`config.mk`:
```
export PLATFORM = asap7
export DESIGN_NAME = mac_rx_framer
export DESIGN_NICKNAME = d
export VERILOG_FILES = /design/src/rtl/mac_rx_framer.sv
export SDC_FILE = /design/constraint.sdc
export NUM_CORES = 1
export LEC_CHECK = 0
export ABC_AREA = 1
export BUFFER_PORTS_ARGS = -buffer_cell BUFx2_ASAP7_75t_R
export CORE_ASPECT_RATIO = 0.75
export CORE_MARGIN = 1.5
export CORE_UTILIZATION = 50
export CORNER = WC
export CTS_CLUSTER_SIZE = 28
export DETAILED_ROUTE_END_ITERATION = 10
export MAX_ROUTING_LAYER = M5
export PLACE_DENSITY = 0.72
export SETUP_SLACK_MARGIN = 10.0
export SYNTH_ARGS = -nofsm -noshare
export SYNTH_HDL_FRONTEND = slang
export SYNTH_SLANG_ARGS = --single-unit
```
`constraint.sdc`:
```
# times in ps, capacitances in fF
create_clock -name clk -period 460 [get_ports clk]
set_clock_uncertainty 10 [all_clocks]
set_input_delay 23 -clock clk [delete_from_list [all_inputs] [get_ports clk]]
set_output_delay 23 -clock clk [all_outputs]
set_load 10 [all_outputs]
```
`src/rtl/mac_rx_framer.sv`:
```
// GMII receive framer: strips preamble/SFD, delays the stream by five bytes so the
// trailing FCS can be dropped, checks CRC-32 and frame length, and counts good/bad frames.
module mac_rx_framer #(
  parameter int unsigned MIN_LEN = 64,
  parameter int unsigned MAX_LEN = 1522
) (
  input  logic        clk,
  input  logic        reset,
  input  logic        RX_DV,
  input  logic        RX_ER,
  input  logic [7:0]  RXD,
  output logic [7:0]  rx_data,
  output logic        rx_valid,
  output logic        rx_last,
  output logic        rx_err,
  output logic        rx_crc_err,
  output logic        rx_len_err,
  output logic [15:0] frames_ok,
  output logic [15:0] frames_bad
);

  localparam logic [31:0] CrcInit    = 32'hFFFF_FFFF;
  localparam logic [31:0] CrcPoly    = 32'hEDB8_8320;
  localparam logic [31:0] CrcResidue = 32'hDEBB_20E3;
  localparam logic [7:0]  Preamble   = 8'h55;
  localparam logic [7:0]  Sfd        = 8'hD5;
  localparam logic [10:0] CntMax     = 11'h7FF;
  localparam logic [15:0] FrameMax   = 16'hFFFF;

  typedef enum logic [1:0] {StIdle, StPreamble, StData, StDrop} state_e;

  state_e          state_q;
  logic [4:0][7:0] sr_q;         // [0] newest byte, [4] oldest
  logic [10:0]     cnt_q;
  logic [31:0]     crc_q;
  logic            err_q;
  // Cleared by reset; a burst already in flight when reset drops is ignored until
  // RX_DV has been seen low, so an aborted frame never reaches IDLE decoding.
  logic            dv_low_seen_q;

  // One byte of reflected CRC-32, LSB first.
  function automatic logic [31:0] crc_byte(input logic [31:0] crc, input logic [7:0] d);
    logic [31:0] c;
    c = crc;
    for (int i = 0; i < 8; i++) begin
      if (c[0] ^ d[i]) c = (c >> 1) ^ CrcPoly;
      else             c = c >> 1;
    end
    return c;
  endfunction

  logic        cnt_ge5;
  logic [10:0] cnt_inc;
  logic [31:0] cnt_ext;
  logic        len_bad;
  logic        crc_bad;
  logic        frame_bad;
  logic [15:0] ok_inc;
  logic [15:0] bad_inc;

  // Decode helpers for the frame-end decision and saturating counters.
  always_comb begin
    cnt_ge5   = (cnt_q >= 11'd5);
    cnt_inc   = (cnt_q == CntMax) ? cnt_q : cnt_q + 11'd1;
    cnt_ext   = {21'd0, cnt_q};
    len_bad   = (cnt_ext < MIN_LEN) || (cnt_ext > MAX_LEN);
    crc_bad   = (crc_q != CrcResidue);
    frame_bad = err_q | crc_bad | len_bad;
    ok_inc    = (frames_ok == FrameMax) ? frames_ok : frames_ok + 16'd1;
    bad_inc   = (frames_bad == FrameMax) ? frames_bad : frames_bad + 16'd1;
  end

  // Framer FSM with registered outputs and frame counters.
  always_ff @(posedge clk) begin
    if (reset) begin
      state_q       <= StIdle;
      sr_q          <= '0;
      cnt_q         <= '0;
      crc_q         <= CrcInit;
      err_q         <= 1'b0;
      dv_low_seen_q <= 1'b0;
      rx_data       <= '0;
      rx_valid      <= 1'b0;
      rx_last       <= 1'b0;
      rx_err        <= 1'b0;
      rx_crc_err    <= 1'b0;
      rx_len_err    <= 1'b0;
      frames_ok     <= '0;
      frames_bad    <= '0;
    end else begin
      rx_valid   <= 1'b0;
      rx_last    <= 1'b0;
      rx_err     <= 1'b0;
      rx_crc_err <= 1'b0;
      rx_len_err <= 1'b0;
      if (!RX_DV) dv_low_seen_q <= 1'b1;

      case (state_q)
        StIdle: begin
          if (RX_DV && dv_low_seen_q) begin
            if (RXD == Preamble) begin
              state_q <= StPreamble;
            end else if (RXD == Sfd) begin
              state_q <= StData;
              cnt_q   <= '0;
              crc_q   <= CrcInit;
              err_q   <= 1'b0;
            end else begin
              state_q <= StDrop;
            end
          end
        end

        StPreamble: begin
          if (!RX_DV) begin
            state_q <= StIdle;
          end else if (RXD == Sfd) begin
            state_q <= StData;
            cnt_q   <= '0;
            crc_q   <= CrcInit;
            err_q   <= 1'b0;
          end else if (RXD != Preamble) begin
            state_q <= StDrop;
          end
        end

        StData: begin
          if (RX_DV) begin
            crc_q <= crc_byte(crc_q, RXD);
            sr_q  <= {sr_q[3:0], RXD};
            cnt_q <= cnt_inc;
            err_q <= err_q | RX_ER;
            if (cnt_ge5) begin
              rx_data  <= sr_q[4];
              rx_valid <= 1'b1;
            end
          end else begin
            state_q <= StIdle;
            if (cnt_ge5) begin
              // sr_q[3:0] hold the FCS and are simply left behind.
              rx_data    <= sr_q[4];
              rx_valid   <= 1'b1;
              rx_last    <= 1'b1;
              rx_err     <= err_q;
              rx_crc_err <= crc_bad;
              rx_len_err <= len_bad;
              if (frame_bad) frames_bad <= bad_inc;
              else           frames_ok  <= ok_inc;
            end else begin
              frames_bad <= bad_inc;
            end
          end
        end

        StDrop: begin
          if (!RX_DV) begin
            state_q    <= StIdle;
            frames_bad <= bad_inc;
          end
        end

        default: state_q <= StIdle;
      endcase
    end
  end

endmodule

```
`asap7_excerpts/config.mk`:
```
# From asap7/config.mk (excerpt)
# The design's config.mk overrides what is set with ?=.
export DONT_USE_CELLS          = *x1p*_ASAP7* *xp*_ASAP7*
export DONT_USE_CELLS          += SDF* ICG*
export IO_PLACER_H             ?= M4
export IO_PLACER_V             ?= M5
export PLACE_DENSITY ?= 0.60
export MIN_ROUTING_LAYER       ?= M2
export MIN_CLK_ROUTING_LAYER   ?= M4
export MAX_ROUTING_LAYER       ?= M7
```
`asap7_excerpts/tech.lef`:
```
# From asap7/lef/asap7_tech_1x_201209.lef (excerpt)
LAYER M1
  TYPE ROUTING ;
  DIRECTION VERTICAL ;
  PITCH 0.036 ;
  WIDTH 0.018 ;
END M1
LAYER M2
  TYPE ROUTING ;
  DIRECTION HORIZONTAL ;
  WIDTH 0.018 ;
  PITCH 0.045 0.036 ;
END M2
LAYER M3
  TYPE ROUTING ;
  DIRECTION VERTICAL ;
  PITCH 0.036 ;
  WIDTH 0.018 ;
END M3
LAYER M4
  TYPE ROUTING ;
  DIRECTION HORIZONTAL ;
  PITCH 0.048 ;
  WIDTH 0.024 ;
END M4
LAYER M5
  TYPE ROUTING ;
  DIRECTION VERTICAL ;
  PITCH 0.048 ;
  WIDTH 0.024 ;
END M5
LAYER M6
  TYPE ROUTING ;
  DIRECTION HORIZONTAL ;
  PITCH 0.064 ;
  WIDTH 0.032 ;
END M6
LAYER M7
  TYPE ROUTING ;
  DIRECTION VERTICAL ;
  PITCH 0.064 ;
  WIDTH 0.032 ;
  TYPE ROUTING ;
  DIRECTION VERTICAL ;
END M7
# From asap7/lef/asap7sc7p5t_28_R_1x_220121a.lef (excerpt)
SITE asap7sc7p5t
  CLASS CORE ;
  SIZE 0.054 BY 0.270 ;
END asap7sc7p5t
```
`asap7_excerpts/setRC.tcl`:
```
# From asap7/setRC.tcl (excerpt)
# Resistance in kohm and capacitance in fF, per um of wire. Final timing uses extracted values instead.
set_layer_rc -layer M2 -resistance 4.62311E-02 -capacitance 1.84542E-01
set_layer_rc -layer M3 -resistance 3.63251E-02 -capacitance 1.53955E-01
set_layer_rc -layer M4 -resistance 2.03083E-02 -capacitance 1.89434E-01
set_layer_rc -layer M5 -resistance 1.93005E-02 -capacitance 1.71593E-01
set_layer_rc -layer M6 -resistance 1.18619E-02 -capacitance 1.76146E-01
set_layer_rc -layer M7 -resistance 1.25311E-02 -capacitance 1.47030E-01
set_wire_rc -signal -resistance 3.23151E-02 -capacitance 1.73323E-01
set_wire_rc -clock -resistance 5.13971E-02 -capacitance 1.44549E-01
```
`asap7_excerpts/cells.lib`:
```
/* Excerpt of the cell library that the flow read, with its values unchanged. It holds, for a
   selection of cell families, the type with the most total area after synthesis of run 1. It also
   covers part of the worst setup path after synthesis of run 1. Delay tables are given for some
   arcs of that path. Units and nominal conditions, the same in each file, are given once.
   Everything else is left out. */
/* asap7/lib/NLDM/asap7sc7p5t_OA_RVT_SS_nldm_211120.lib.gz */
library (asap7sc7p5t_OA_RVT_SS_nldm_211120) {
  delay_model : table_lookup;
  capacitive_load_unit (1,ff);
  leakage_power_unit : "1pW";
  time_unit : "1ps";
  voltage_unit : "1V";
  nom_temperature : 100;
  nom_voltage : 0.63;
  operating_conditions (PVT_0P63V_100C) {
    process : 1;
    temperature : 100;
    voltage : 0.63;
  }
  cell (OAI21x1_ASAP7_75t_R) {
    area : 0.11664;
    leakage_power () {
      value : 1909.21;
    }
    pin (Y) {
      direction : output;
      function : "(!A1 * !A2) + (!B)";
    }
    pin (A1) {
      direction : input;
      capacitance : 1.02824;
      rise_capacitance : 1.02824;
      fall_capacitance : 1.01848;
    }
    pin (A2) {
      direction : input;
      capacitance : 0.874367;
      rise_capacitance : 0.874367;
      fall_capacitance : 0.872499;
    }
    pin (B) {
      direction : input;
      capacitance : 1.16756;
      rise_capacitance : 1.16664;
      fall_capacitance : 1.16756;
    }
  }
}
/* asap7/lib/NLDM/asap7sc7p5t_SEQ_RVT_SS_nldm_220123.lib */
library (asap7sc7p5t_SEQ_RVT_SS_nldm_220123) {
  lu_table_template (delay_template_7x7) {
    variable_1 : input_net_transition;
    variable_2 : total_output_net_capacitance;
  }
  cell (DFFHQNx1_ASAP7_75t_R) {
    area : 0.2916;
    leakage_power () {
      value : 3148.24;
    }
    pin (QN) {
      direction : output;
      function : "IQN";
      timing () {
        related_pin : "CLK";
        timing_sense : non_unate;
        timing_type : rising_edge;
        cell_rise (delay_template_7x7) {
          index_1 ("5, 10, 20, 40, 80, 160, 320");
          index_2 ("0.72, 1.44, 2.88, 5.76, 11.52, 23.04, 46.08");
          values ( \
            "68.8935, 76.5347, 89.0468, 110.158, 148.157, 222.098, 369.315", \
            "70.7005, 78.3365, 90.8545, 111.962, 149.964, 223.905, 371.122", \
            "74.3807, 82.0118, 94.5251, 115.641, 153.635, 227.579, 374.803", \
            "81.1795, 88.81, 101.323, 122.435, 160.434, 234.392, 381.591", \
            "91.51, 99.1698, 111.686, 132.8, 170.79, 244.732, 391.961", \
            "106.218, 113.873, 126.389, 147.51, 185.513, 259.439, 406.666", \
            "126.752, 134.408, 146.944, 168.06, 206.058, 280.033, 427.459" \
          );
        }
      }
    }
    pin (CLK) {
      direction : input;
      capacitance : 0.446638;
      rise_capacitance : 0.446567;
      fall_capacitance : 0.446638;
    }
    pin (D) {
      direction : input;
      capacitance : 0.524726;
      rise_capacitance : 0.524726;
      fall_capacitance : 0.518657;
    }
    ff (IQN,IQNN) {
      clocked_on : "CLK";
      next_state : "!D";
    }
  }
}
/* asap7/lib/NLDM/asap7sc7p5t_SIMPLE_RVT_SS_nldm_211120.lib.gz */
library (asap7sc7p5t_SIMPLE_RVT_SS_nldm_211120) {
  lu_table_template (delay_template_7x7_x1) {
    variable_1 : input_net_transition;
    variable_2 : total_output_net_capacitance;
  }
  cell (NAND2x1_ASAP7_75t_R) {
    area : 0.08748;
    leakage_power () {
      value : 1019.9;
    }
    pin (Y) {
      direction : output;
      function : "(!A) + (!B)";
    }
    pin (A) {
      direction : input;
      capacitance : 0.924899;
      rise_capacitance : 0.924899;
      fall_capacitance : 0.89242;
    }
    pin (B) {
      direction : input;
      capacitance : 0.924444;
      rise_capacitance : 0.924352;
      fall_capacitance : 0.924444;
    }
  }
  cell (NOR2x1_ASAP7_75t_R) {
    area : 0.08748;
    leakage_power () {
      value : 1352.53;
    }
    pin (Y) {
      direction : output;
      function : "(!A * !B)";
    }
    pin (A) {
      direction : input;
      capacitance : 0.940205;
      rise_capacitance : 0.913092;
      fall_capacitance : 0.940205;
    }
    pin (B) {
      direction : input;
      capacitance : 0.955654;
      rise_capacitance : 0.955654;
      fall_capacitance : 0.953931;
    }
  }
  cell (NOR3x1_ASAP7_75t_R) {
    area : 0.16038;
    pin (Y) {
      direction : output;
      function : "(!A * !B * !C)";
      timing () {
        related_pin : "A";
        timing_sense : negative_unate;
        timing_type : combinational;
        cell_fall (delay_template_7x7_x1) {
          index_1 ("5, 10, 20, 40, 80, 160, 320");
          index_2 ("0.72, 1.44, 2.88, 5.76, 11.52, 23.04, 46.08");
          values ( \
            "11.8932, 15.681, 22.9268, 36.9451, 64.862, 120.565, 231.913", \
            "13.5544, 17.3533, 24.6636, 38.7408, 66.7137, 122.455, 233.82", \
            "17.1433, 20.8704, 28.2266, 42.3825, 70.5038, 126.186, 237.48", \
            "22.7347, 27.818, 35.7612, 49.8393, 77.8686, 133.591, 244.988", \
            "30.8002, 37.7588, 48.6215, 65.2838, 92.9879, 148.951, 259.926", \
            "42.8086, 52.0027, 67.1343, 89.6422, 124.139, 180.322, 291.006", \
            "61.0119, 73.5899, 94.0364, 125.207, 172.522, 242.159, 353.179" \
          );
        }
      }
    }
    pin (A) {
      direction : input;
      capacitance : 1.23665;
      rise_capacitance : 1.23665;
      fall_capacitance : 1.23195;
    }
    pin (B) {
      direction : input;
      capacitance : 1.19875;
      rise_capacitance : 1.16281;
      fall_capacitance : 1.19875;
    }
    pin (C) {
      direction : input;
      capacitance : 1.15363;
      rise_capacitance : 1.11065;
      fall_capacitance : 1.15363;
    }
  }
  cell (XOR2x2_ASAP7_75t_R) {
    area : 0.16038;
    leakage_power () {
      value : 3291.53;
    }
    pin (Y) {
      direction : output;
      function : "(A * !B) + (!A * B)";
    }
    pin (A) {
      direction : input;
      capacitance : 0.847255;
      rise_capacitance : 0.783507;
      fall_capacitance : 0.847255;
    }
    pin (B) {
      direction : input;
      capacitance : 0.901156;
      rise_capacitance : 0.901156;
      fall_capacitance : 0.893152;
    }
  }
}
```
# Cells and area after synthesis of run 1, for the excerpt's cell types
# synth_cell_usage
lib_cell	n	total_area_um2
DFFHQNx1	132	38.491
XOR2x2	81	12.991
NAND2x1	142	12.422
NOR2x1	85	7.436
OAI21x1	58	6.765
NOR3x1	6	0.962
other types (24)	484	42.326
total	988	121.393

# Slew, load and delay along the worst setup path after synthesis of run 1
# OpenSTA, ideal clock, no wires.
# synth_launch
path_kind	register -> register
launch_clk_at_ps	0.0
# synth_arcs
lib_cell	pins	edges	input_transition_ps	fanout	load_cap_fF	arc_delay_ps	t_out_ps
DFFHQNx1	CLK -> QN	rise -> rise	0.0	4	3.37	90.8	90.8
INVx2	A -> Y	rise -> fall	65.4	2	11.07	54.0	144.8
NAND3x1	C -> Y	fall -> rise	65.2	2	3.42	60.7	205.5
NOR3x2	A -> Y	rise -> fall	75.6	6	5.72	47.4	252.8
NAND2x1	B -> Y	fall -> rise	52.5	2	2.02	36.9	289.7
NOR3x1	A -> Y	rise -> fall	43.7	4	4.79	46.5	336.2
NAND2x2	B -> Y	fall -> rise	66.6	9	10.10	63.2	399.4
AOI21x1	A1 -> Y	rise -> fall	85.9	1	0.94	30.3	429.6
NOR2x1	A -> Y	fall -> rise	34.1	1	0.52	19.7	449.3
# synth_capture
arrival_time_ps	449.3
required_time_ps	420.0
path_slack_ps	-29.3

==> results.sh, run 1 <==
export IMPL_yosys_area_top_type="DFFHQNx1"
export IMPL_insertion_delay_ps=126
export IMPL_end_kind="register"
export IMPL_worstPathRequired_ps=551
export IMPL_worst_pin_slew_ps=206
export IMPL_syn_inst=988
export IMPL_drt_total_wl_mm=2.20
export IMPL_arrival_ps=537
export IMPL_p_per_area_mw_per_mm2=7420
export IMPL_finalPower_uw=1060
export IMPL_synthTopCellsByArea="DFFHQNx1 (32%), XOR2x2 (11%), NAND2x1 (10%)"
export IMPL_cts_root_buf="BUFx4"
export IMPL_cts_inserted_buffers=17
export IMPL_portBuffers=56
export IMPL_dp_hpwl_mm=1.58
export IMPL_min_from="reset"
export IMPL_grt_max_degree=81
export IMPL_reg2reg_from="crc_q[4]"
export IMPL_die_area_sq_um=346
export IMPL_start_util_pct=51.2
export IMPL_r2r_cells=13
export IMPL_via_count=8053
export IMPL_synth_nets=1000
export IMPL_holdPathStages=4
export IMPL_fillers=1228
export IMPL_first_iter_violations=131
export IMPL_fin_util_pct=60.0
export IMPL_grt_first_pass_wirelength_mm=3.52
export IMPL_period_share_pct=96.9
export IMPL_hold_viol_final=0
export IMPL_synth_top_area_share_pct=31.7
export IMPL_setup_viol=0
export IMPL_clock_sinks=132
export IMPL_holdPathEnd="frames_ok[10]"
export IMPL_clk_transition_reported_paths_ps=24
export IMPL_synthFlopType="DFFHQNx1"
export IMPL_cts_htree_levels=4
export IMPL_routabilityCongestion=0.589
export IMPL_num_rows=49
export IMPL_rsz0062_at_grt="yes"
export IMPL_grt_pass1_vias=7328
export IMPL_num_antenna_cells=0
export IMPL_yosysWarnings=1
export IMPL_grt_overflow=0
export IMPL_avgSynthCellArea_sq_um=0.123
export IMPL_drv_cap=0
export IMPL_r2r_end="frames_bad[14]"
export IMPL_cp_startpoint="crc_q[4]"
export IMPL_max_clock_freq_ghz=2.24
export IMPL_drt_vias_per_instance=6.52
export IMPL_synth_common_cells="NAND2x1 (142), DFFHQNx1 (132), INVx1 (118)"
export IMPL_crit_fanout=5
export IMPL_cts_tree="built"
export IMPL_layout_nets=1136
export IMPL_core_area_sq_um=237
export IMPL_yosysMostFrequentCell="NAND2x1"
export IMPL_yosysSeqAreaShare_pct=31.7
export IMPL_wire_per_inst_um=1.78
export IMPL_vdd_drop_max_v=0.00329
export IMPL_cts_buffer_depth=2
export IMPL_synth_seq_cells=132
export IMPL_drtAntennaViolNets=0
export IMPL_setup_tns_ps=0
export IMPL_dieWidth_um=21.0
export IMPL_dr_pass1_iters=3
export IMPL_ys_async_sr_fraction_pct=0
export IMPL_startpoint_type="register"
export IMPL_yosys_cell_types_count=30
export IMPL_layout_drive_gt1_share_pct=44.5
export IMPL_synth_area_sq_um=121
export IMPL_maxSlewViolCount=0
export IMPL_p_leak_uw=1.95
export IMPL_dieHeight_um=16.5
export IMPL_syn2layout_area_growth_pct=17.2
export IMPL_hold_class="in2reg"
export IMPL_post_route_drc_count=0
export IMPL_io_pins=57
export IMPL_grt_total_usage_pct=10.2
export IMPL_relSlewSlack_pct=35.6
export IMPL_status="complete, no violations"
export IMPL_worstSetupPathType="reg2reg"
export IMPL_r2r_slack_ps=14
export IMPL_period_needed_ps=446
[routing by layer]
| metal | vias up | wire [um] | global-route usage, % |
|---|---|---|---|
| M1 | 3349 | - | - |
| M2 | 4372 | 995 | 19.6 |
| M3 | 278 | 1010 | 14.7 |
| M4 | 54 | 133 | 2.03 |
| M5 | 0 | 58 | 2.02 |
| M6 | 0 | 0 | - |
| M7 | - | 0 | - |
[worst max-delay path by stage]
stage / endpoint / slack [ps]
floorplan: frames_bad[14] / -7
global placement: frames_bad[14] / 11
detailed placement: frames_bad[6] / 2
CTS: frames_bad[14] / 11
global route: frames_bad[14] / -6
finish: frames_bad[14] / 14
[where the power goes]
part	internal [uW]	switching [uW]	leakage, uW	total, uW
Combinational	204	189	1.47	394
Clock	182	127	0.119	309
Sequential	327	25.3	0.363	352
[per-stage QoR]
step | setup slack [ps] | hold slack (ps) | cells | area, sq um
finish | 14.3 | 5.04 | 1235 | 142
global route | -6.09 | 1.73 | 1235 | 142
CTS | 10.9 | 0.620 | 1204 | 139
detailed placement | 2.43 | 67.5 | 1136 | 130
global placement | 11.3 | 65.3 | 1136 | 130
floorplan | -7.44 | 34.1 | 988 | 123
[cell type report]
class / count / area, sq um / area share (%)
multi-input cells: 636 / 71.9 / 50.5
repair buffers: 206 / 16.3 / 11.5
clock inverters: 11 / 1.87 / 1.31
inverters: 131 / 6.25 / 4.40
flip-flops and latches: 132 / 38.5 / 27.0
clock buffers: 21 / 4.65 / 3.27
well taps: 98 / 2.86 / 2.01
[what timing repair did]
| action | 4_1_cts | 5_1_grt |
|---|---|---|
| hold buffers | 30 | 4 |
| endpoints found under the setup margin | 11 | 40 |
| pin swaps | 2 | 43 |
| setup buffers | 6 | 26 |
| hold endpoints to repair | 49 | 4 |
| gates resized for setup | 4 | 27 |
| cloned | 0 | 1 |
[cells by family after synthesis]
kind of cell	count (synthesis)	share of synthesized area, %
AND/OR/NAND/NOR	323	25.9
flip-flops	132	31.7
AO/OA/AOI/OAI	225	20.2
XOR/XNOR	88	11.6
buffers and inverters	220	10.5
[registers in the layout (all words and copies together) (netlist names), 2 cells and up]
name and cells:
cnt_q 11, frames_bad 16, frames_ok 16, rx_data 8, sr_q 40, state_q 2
crc_q 32
[layout by cell type, fill, tap and decap left out, types with 2 or more instances in the layout]
cell type / netlist / final
AND2x2: 30 / 28
AND2x4: 1 / 3
AND3x1: 18 / 18
AND4x1: 3 / 3
AO21x1: 41 / 41
AOI21x1: 44 / 44
BUFx10: 0 / 18
BUFx2: 81 / 173
BUFx24: 0 / 2
BUFx3: 4 / 20
BUFx6f: 3 / 11
CKINVDCx6p67: 0 / 2
DFFHQNx1: 132 / 132
INVx1: 118 / 106
INVx2: 11 / 18
INVx3: 1 / 6
INVx5: 0 / 3
INVx6: 1 / 5
NAND2x1: 142 / 124
NAND2x2: 3 / 21
NAND3x1: 17 / 15
NAND3x2: 2 / 4
NOR2x1: 85 / 82
NOR2x2: 7 / 10
NOR3x1: 6 / 5
NOR3x2: 2 / 3
OA211x2: 49 / 49
OA21x2: 33 / 33
OAI21x1: 58 / 58
OR2x2: 4 / 4
OR3x1: 3 / 3
XNOR2x2: 7 / 7
XOR2x2: 81 / 81
[worst max-delay path: stages (launching register included)]
cell and delay (ps):
DFFHQNx1 88, INVx2 23, NOR2x1 20, NAND2x1 26, NOR2x1 22, NAND2x1 33
BUFx3 36, NOR2x1 18, NAND2x1 22, OAI21x1 26, BUFx6f 37, NOR2x2 18
AOI21x1 22, NOR2x2 18
No activity file was read; power rests on OpenSTA's default activity.
==> run 2: changes to the inputs <==
Settings changed: PLACE_DENSITY 0.72 to 0.7.
Clock period 460 ps to 450 ps, I/O delays scaled along.
==> run 2 against run 1 <==
Compared with the run above:
- sequential share of layout area down 1.0 points
- core utilization up 2.4 points
- final area up 3.9%
- global-route usage up 0.33 points
- non-clock buffer count up 40
- maximum frequency unchanged
- combinational power up 9.4%
- routed wire length up 5.0%
- via count up 3.3%
- first-iteration DRC count up 28%
- clock-buffer cell count up 2
- die area unchanged
- highest routed layer unchanged
==> results.sh, run 2 (same netlist as run 1, synthesis figures left out) <==
export IMPL_p_leak_uw=2.08
export IMPL_syn2layout_area_growth_pct=21.9
export IMPL_period_needed_ps=446
export IMPL_drt_total_wl_mm=2.31
export IMPL_p_per_area_mw_per_mm2=7640
export IMPL_worstPathRequired_ps=551
export IMPL_start_util_pct=51.2
export IMPL_multi_input_area_sq_um=73.0
export IMPL_dieHeight_um=16.5
export IMPL_whs_ps=21.8
export IMPL_dieWidth_um=21.0
export IMPL_portBuffers=56
export IMPL_insertion_delay_ps=127
export IMPL_wire_per_inst_um=1.80
export IMPL_grt_pass1_vias=7489
export IMPL_grt_overflow=0
export IMPL_r2r_cells=12
export IMPL_routabilityCongestion=0.593
export IMPL_grt_total_usage_pct=10.6
export IMPL_reg_largest_list="sr_q x40, crc_q x32"
export IMPL_crit_fanout=8
export IMPL_hold_class="in2reg"
export IMPL_layout_drive_gt1_share_pct=47.7
export IMPL_final_common_cell="BUFx2"
export IMPL_end_kind="register"
export IMPL_min_from="reset"
export IMPL_max_clock_freq_ghz=2.24
export IMPL_io_pins=57
export IMPL_holdPathEnd="frames_bad[14]"
export IMPL_drv_cap=0
export IMPL_rsz0062_at_grt="yes"
export IMPL_reg2reg_from="crc_q[28]"
export IMPL_status="complete, no violations"
export IMPL_setup_viol=0
export IMPL_layout_nets=1179
export IMPL_grt_first_pass_wirelength_mm=3.63
export IMPL_period_share_pct=99.1
export IMPL_dpl_cell_area_sq_um=133
export IMPL_drtAntennaViolNets=0
export IMPL_grt_max_degree=81
export IMPL_r2r_slack_ps=4
export IMPL_num_rows=49
export IMPL_worst_pin_slew_ps=197
export IMPL_dr_pass1_iters=3
export IMPL_holdPathStages=6
export IMPL_top_register="sr_q"
export IMPL_seq_area_sq_um=38.5
export IMPL_cts_buffer_depth=2
export IMPL_cts_htree_levels=4
export IMPL_vdd_drop_max_v=0.00319
export IMPL_startpoint_type="register"
export IMPL_clk_transition_reported_paths_ps=25
export IMPL_fin_cells=1278
export IMPL_post_route_drc_count=0
export IMPL_largest_reg_flops=40
export IMPL_drt_vias_per_instance=6.51
export IMPL_die_area_sq_um=346
export IMPL_arrival_ps=547
export IMPL_dp_hpwl_mm=1.61
export IMPL_maxSlewViolCount=0
export IMPL_cts_root_buf="BUFx4"
export IMPL_first_iter_violations=168
export IMPL_cts_inserted_buffers=17
export IMPL_layout_common_cells="BUFx2 (199), DFFHQNx1 (132), NAND2x1 (119), INVx1 (101), XOR2x2 (81)"
export IMPL_cts_tree="built"
export IMPL_final_area_sq_um=148
export IMPL_clock_sinks=132
export IMPL_fillers=1229
export IMPL_placed_cells=1172
export IMPL_num_antenna_cells=0
export IMPL_worstSetupPathType="reg2reg"
export IMPL_relSlewSlack_pct=38.5
export IMPL_via_count=8317
export IMPL_r2r_end="frames_bad[10]"
export IMPL_core_area_sq_um=237
export IMPL_hold_viol_final=0
[run 2: cell count changes in the layout (fill, tap and decap cells not counted), moves of 2 or more]
cell,change
BUFx12f,+2
BUFx2,+26
AND2x4,+3
NOR2x2,+4
BUFx6f,+4
NAND2x1,-5
INVx1,-5
BUFx3,+7
AND2x2,-2
NAND2x2,+6
INVx2,+4
NOR2x1,-3
[run 2: cell type report]
class	count	area share (%)
Sequential cell	132	26.0
Tap cell	98	1.93
Timing Repair Buffer	246	13.6
Multi-Input combinational cell	639	49.3
Inverter	131	4.29
Clock buffer	23	3.58
Clock inverter	9	1.26
[run 2: where the power goes]
group / internal, uW / switching (uW)
logic: 226 / 204
registers: 334 / 25.4
clock network: 209 / 131
[run 2: through the flow]
| step | setup slack [ps] | power [uW] | utilization (%) | setup TNS [ps] |
|---|---|---|---|---|
| 4_1_cts | 4.39 | 1110 | 60.8 | 0 |
| 3_3_place_gp | 1.43 | 763 | 56.0 | 0 |
| 2_1_floorplan | -13.1 | 712 | - | -107 |
| 5_1_grt | -10.9 | 1160 | 62.4 | -131 |
| 6_report | 4.27 | 1130 | 62.4 | 0 |
| 3_5_place_dp | 3.86 | 764 | 56.0 | 0 |
[run 2: layer usage]
layer | part of all wire [%] | global-route usage [%] | up-vias | wire length [um]
M4 | 6.8 | 2.00 | 53 | 157
M7 | 0 | - | - | 0
M6 | 0 | - | 0 | 0
M3 | 46 | 15.3 | 320 | 1060
M1 | - | - | 3438 | -
M2 | 45 | 20.6 | 4506 | 1040
M5 | 2.0 | 1.57 | 0 | 46
[run 2: repair_timing]
action,CTS,global route
setup buffers,15,22
gates cloned,1,2
resized for setup,15,49
pin swaps,10,54
hold buffers,33,2
endpoints found under the hold margin,54,2
setup endpoints to repair,44,69
[run 2: worst max path at each step]
stage	start	endpoint	slack [ps]	depth (start not counted)
5_1_grt	crc_q[4]	frames_bad[9]	-11	13
2_1_floorplan	cnt_q[7]	frames_bad[14]	-13	9
3_3_place_gp	cnt_q[0]	frames_bad[2]	1	10
6_report	crc_q[28]	frames_bad[10]	4	12
3_5_place_dp	cnt_q[0]	frames_bad[3]	4	10
4_1_cts	crc_q[12]	frames_bad[9]	4	13
[run 2: worst max-delay path, cell delays in order (launching register included)]
cell and delay, ps:
DFFHQNx1 102, NOR2x1 33, NAND2x1 23, NOR2x1 23, NAND2x1 30, BUFx2 37, NOR2x1 18, NAND2x1 25
OAI21x1 20, BUFx6f 37, BUFx6f 32, OAI21x1 19, AOI21x1 18
==> run 3: changes to the inputs <==
Settings changed: ABC_AREA 1 to not set.
==> run 3 against run 2 <==
Compared with the run above:
- critical endpoint is now crc_q[20]
- largest power group is now clock
- non-clock buffer count down 6
- highest routed layer unchanged
- via count is 17% lower
- maximum frequency down 7.5%
- routed wire length down 15%
- setup slack got worse by 36 ps
- core utilization is 0.29 points higher
- the run now ends with setup timing unresolved
- combinational power shrank 72%
==> results.sh, run 3 <==
export IMPL_status="finished with violations"
export IMPL_violations="setup timing"
export IMPL_grt_total_usage_pct=10.6
export IMPL_final_common_cell="BUFx2"
export IMPL_vdd_drop_max_v=0.00346
export IMPL_maxSlewViolCount=0
export IMPL_hold_viol_final=0
export IMPL_cp_endpoint="crc_q[20]"
export IMPL_yosysWarnings=1
export IMPL_dp_hpwl_mm=1.43
export IMPL_reg2reg_from="crc_q[0]"
export IMPL_drt_total_wl_mm=1.96
export IMPL_ys_async_sr_fraction_pct=0
export IMPL_setup_viol=40
export IMPL_relSlewSlack_pct=53.4
export IMPL_via_count=6914
export IMPL_io_pins=57
export IMPL_synthFlopType="DFFHQNx1"
export IMPL_yosysMostFrequentCell="DFFHQNx1"
export IMPL_cts_root_buf="BUFx4"
export IMPL_syn2layout_area_growth_pct=21.1
export IMPL_max_clock_freq_ghz=2.08
export IMPL_layout_nets=948
export IMPL_cts_inserted_buffers=17
export IMPL_drv_cap=0
export IMPL_path_common_cell="XNOR2x2"
export IMPL_r2r_cells=7
export IMPL_synth_nets=785
export IMPL_insertion_delay_ps=125
export IMPL_fillers=914
export IMPL_yosys_area_top_type="DFFHQNx1"
export IMPL_setup_tns_ps=-457
export IMPL_num_antenna_cells=0
export IMPL_layout_common_cells="BUFx2 (198), DFFHQNx1 (132), INVx1 (89), NAND2x1 (89), XNOR2x2 (68)"
export IMPL_top_register="sr_q"
export IMPL_power_switching_uw=173
export IMPL_worstPathRequired_ps=535
export IMPL_num_rows=44
export IMPL_arrival_ps=567
export IMPL_startpoint_type="register"
export IMPL_slowest_delay_ps=92
export IMPL_grt_overflow=0
export IMPL_path_cells="XNOR2x2 > XNOR2x2 > XNOR2x2 > XNOR2x2 > XNOR2x2 > AO22x2 > NAND2x1"
export IMPL_reg_largest_list="sr_q x40, crc_q x32"
export IMPL_synth_top_area_share_pct=38.4
export IMPL_p_per_area_mw_per_mm2=5890
export IMPL_clock_sinks=132
export IMPL_synth_seq_cells=132
export IMPL_synthTopCellsByArea="DFFHQNx1 (38%), XNOR2x2 (11%), NAND2x1 (7.9%)"
export IMPL_grt_pass1_vias=6428
export IMPL_cts_buffer_depth=2
export IMPL_intPower_uw=540
export IMPL_grt_first_pass_wirelength_mm=3.13
export IMPL_die_area_sq_um=295
export IMPL_grt_max_degree=60
export IMPL_end_kind="register"
export IMPL_crit_fanout=4
export IMPL_core_area_sq_um=194
export IMPL_synth_common_cells="DFFHQNx1 (132), INVx1 (92), NAND2x1 (91)"
export IMPL_hold_class="in2reg"
export IMPL_routabilityCongestion=0.599
export IMPL_drtAntennaViolNets=0
export IMPL_drt_vias_per_instance=6.67
export IMPL_dieHeight_um=15.3
export IMPL_period_needed_ps=482
export IMPL_crit_slowest_cell="DFFHQNx1"
export IMPL_clk_transition_reported_paths_ps=23
export IMPL_cp_startpoint="crc_q[0]"
export IMPL_switching_share_pct=24.2
export IMPL_synth_area_sq_um=100
export IMPL_dieWidth_um=19.3
export IMPL_rsz0062_at_grt="yes"
export IMPL_p_leak_uw=1.73
export IMPL_worst_pin_slew_ps=149
export IMPL_portBuffers=56
export IMPL_finalPower_uw=715
export IMPL_yosysSeqAreaShare_pct=38.4
export IMPL_worstSetupPathType="reg2reg"
export IMPL_cts_tree="built"
export IMPL_comb_power_share_pct=16.8
export IMPL_post_route_drc_count=0
export IMPL_first_iter_violations=195
export IMPL_fin_ws_ps=-31.9
export IMPL_cts_htree_levels=4
export IMPL_r2r_end="crc_q[20]"
export IMPL_wire_per_inst_um=1.89
export IMPL_r2r_slack_ps=-32
export IMPL_dr_pass1_iters=4
export IMPL_largest_reg_flops=40
export IMPL_start_util_pct=51.7
export IMPL_p_seq_share_pct=40.3
export IMPL_layout_drive_gt1_share_pct=50.7
export IMPL_period_share_pct=107
export IMPL_yosys_cell_types_count=34
export IMPL_syn_inst=773
export IMPL_avgSynthCellArea_sq_um=0.130
export IMPL_pwr_share_clk_pct=42.9
export IMPL_fin_util_pct=62.7
## run 3: cell type report
| class | count | area [sq um] | share of cell area (%) |
|---|---|---|---|
| Clock buffer | 22 | 4.77 | 3.93 |
| Sequential cell | 132 | 38.5 | 31.7 |
| Tap cell | 88 | 2.57 | 2.11 |
| Multi-Input combinational cell | 453 | 51.6 | 42.5 |
| Clock inverter | 10 | 0.991 | 0.817 |
| Inverter | 92 | 4.08 | 3.36 |
| Timing Repair Buffer | 240 | 18.9 | 15.6 |
## run 3: timing repair
item                                   in CTS  in global routing
hold buffers                               22                  1
cloned                                      1                  0
setup buffers                              21                  7
pin swaps                                  56                 45
resized for setup                          26                 12
setup endpoints to repair                  50                 65
endpoints found under the hold margin      27                  1
## run 3: stage by stage
step	hold slack, ps	instances	instance area [sq um]	setup slack (ps)
2_1_floorplan	26.5	773	101	-52.9
3_3_place_gp	66.1	954	110	-21.9
3_5_place_dp	65.5	954	110	-27.8
4_1_cts	0.160	1030	121	-32.0
5_1_grt	0.456	1037	121	-37.1
6_report	5.52	1037	121	-31.9
## run 3: logic make-up (layout without fill, tap and decap cells)
| kind of cell | Yosys count | after routing | synth area share, % |
|---|---|---|---|
| AO/OA/AOI/OAI | 136 | 136 | 15.2 |
| XOR/XNOR | 84 | 84 | 13.4 |
| buffers and inverters | 188 | 364 | 11.4 |
| flip-flops | 132 | 132 | 38.4 |
| AND/OR/NAND/NOR | 233 | 233 | 21.5 |
## run 3: power by group through the flow
stage	clock network (uW)	logic, uW	registers (uW)
2_1_floorplan	0	96.0	298
3_3_place_gp	0	113	297
3_5_place_dp	0	113	297
4_1_cts	308	120	288
5_1_grt	318	124	288
6_report	307	120	288
## run 3: worst max-delay path, delay by kind of cell (launching register included)
family / cells / cell delay, ps
flops: 1 / 92
simple gates: 1 / 16
compound gates: 1 / 40
xor+xnor: 5 / 293
## run 3: routing by layer
metal  part of all wire, %  wire [um]  vias up  global-route usage, %
M4                      10        206       26                   3.06
M1                       -          -     2813                      -
M3                      46        903      351                   15.4
M7                       0          0        -                      -
M5                     1.3         25        0                   1.55
M6                       0          0        0                      -
M2                      42        829     3724                   19.7
## run 3: worst min-delay path by stage
stage               depth (start not counted)       to    from  slack [ps]
floorplan                                   2    err_q   RX_ER          26
CTS                                         5  sr_q[6]  RXD[6]         0.2
global placement                            3    err_q   RX_ER          66
finish                                      4  sr_q[5]  RXD[5]           6
detailed placement                          3    err_q   RX_ER          66
global route                                4  sr_q[5]  RXD[5]         0.5
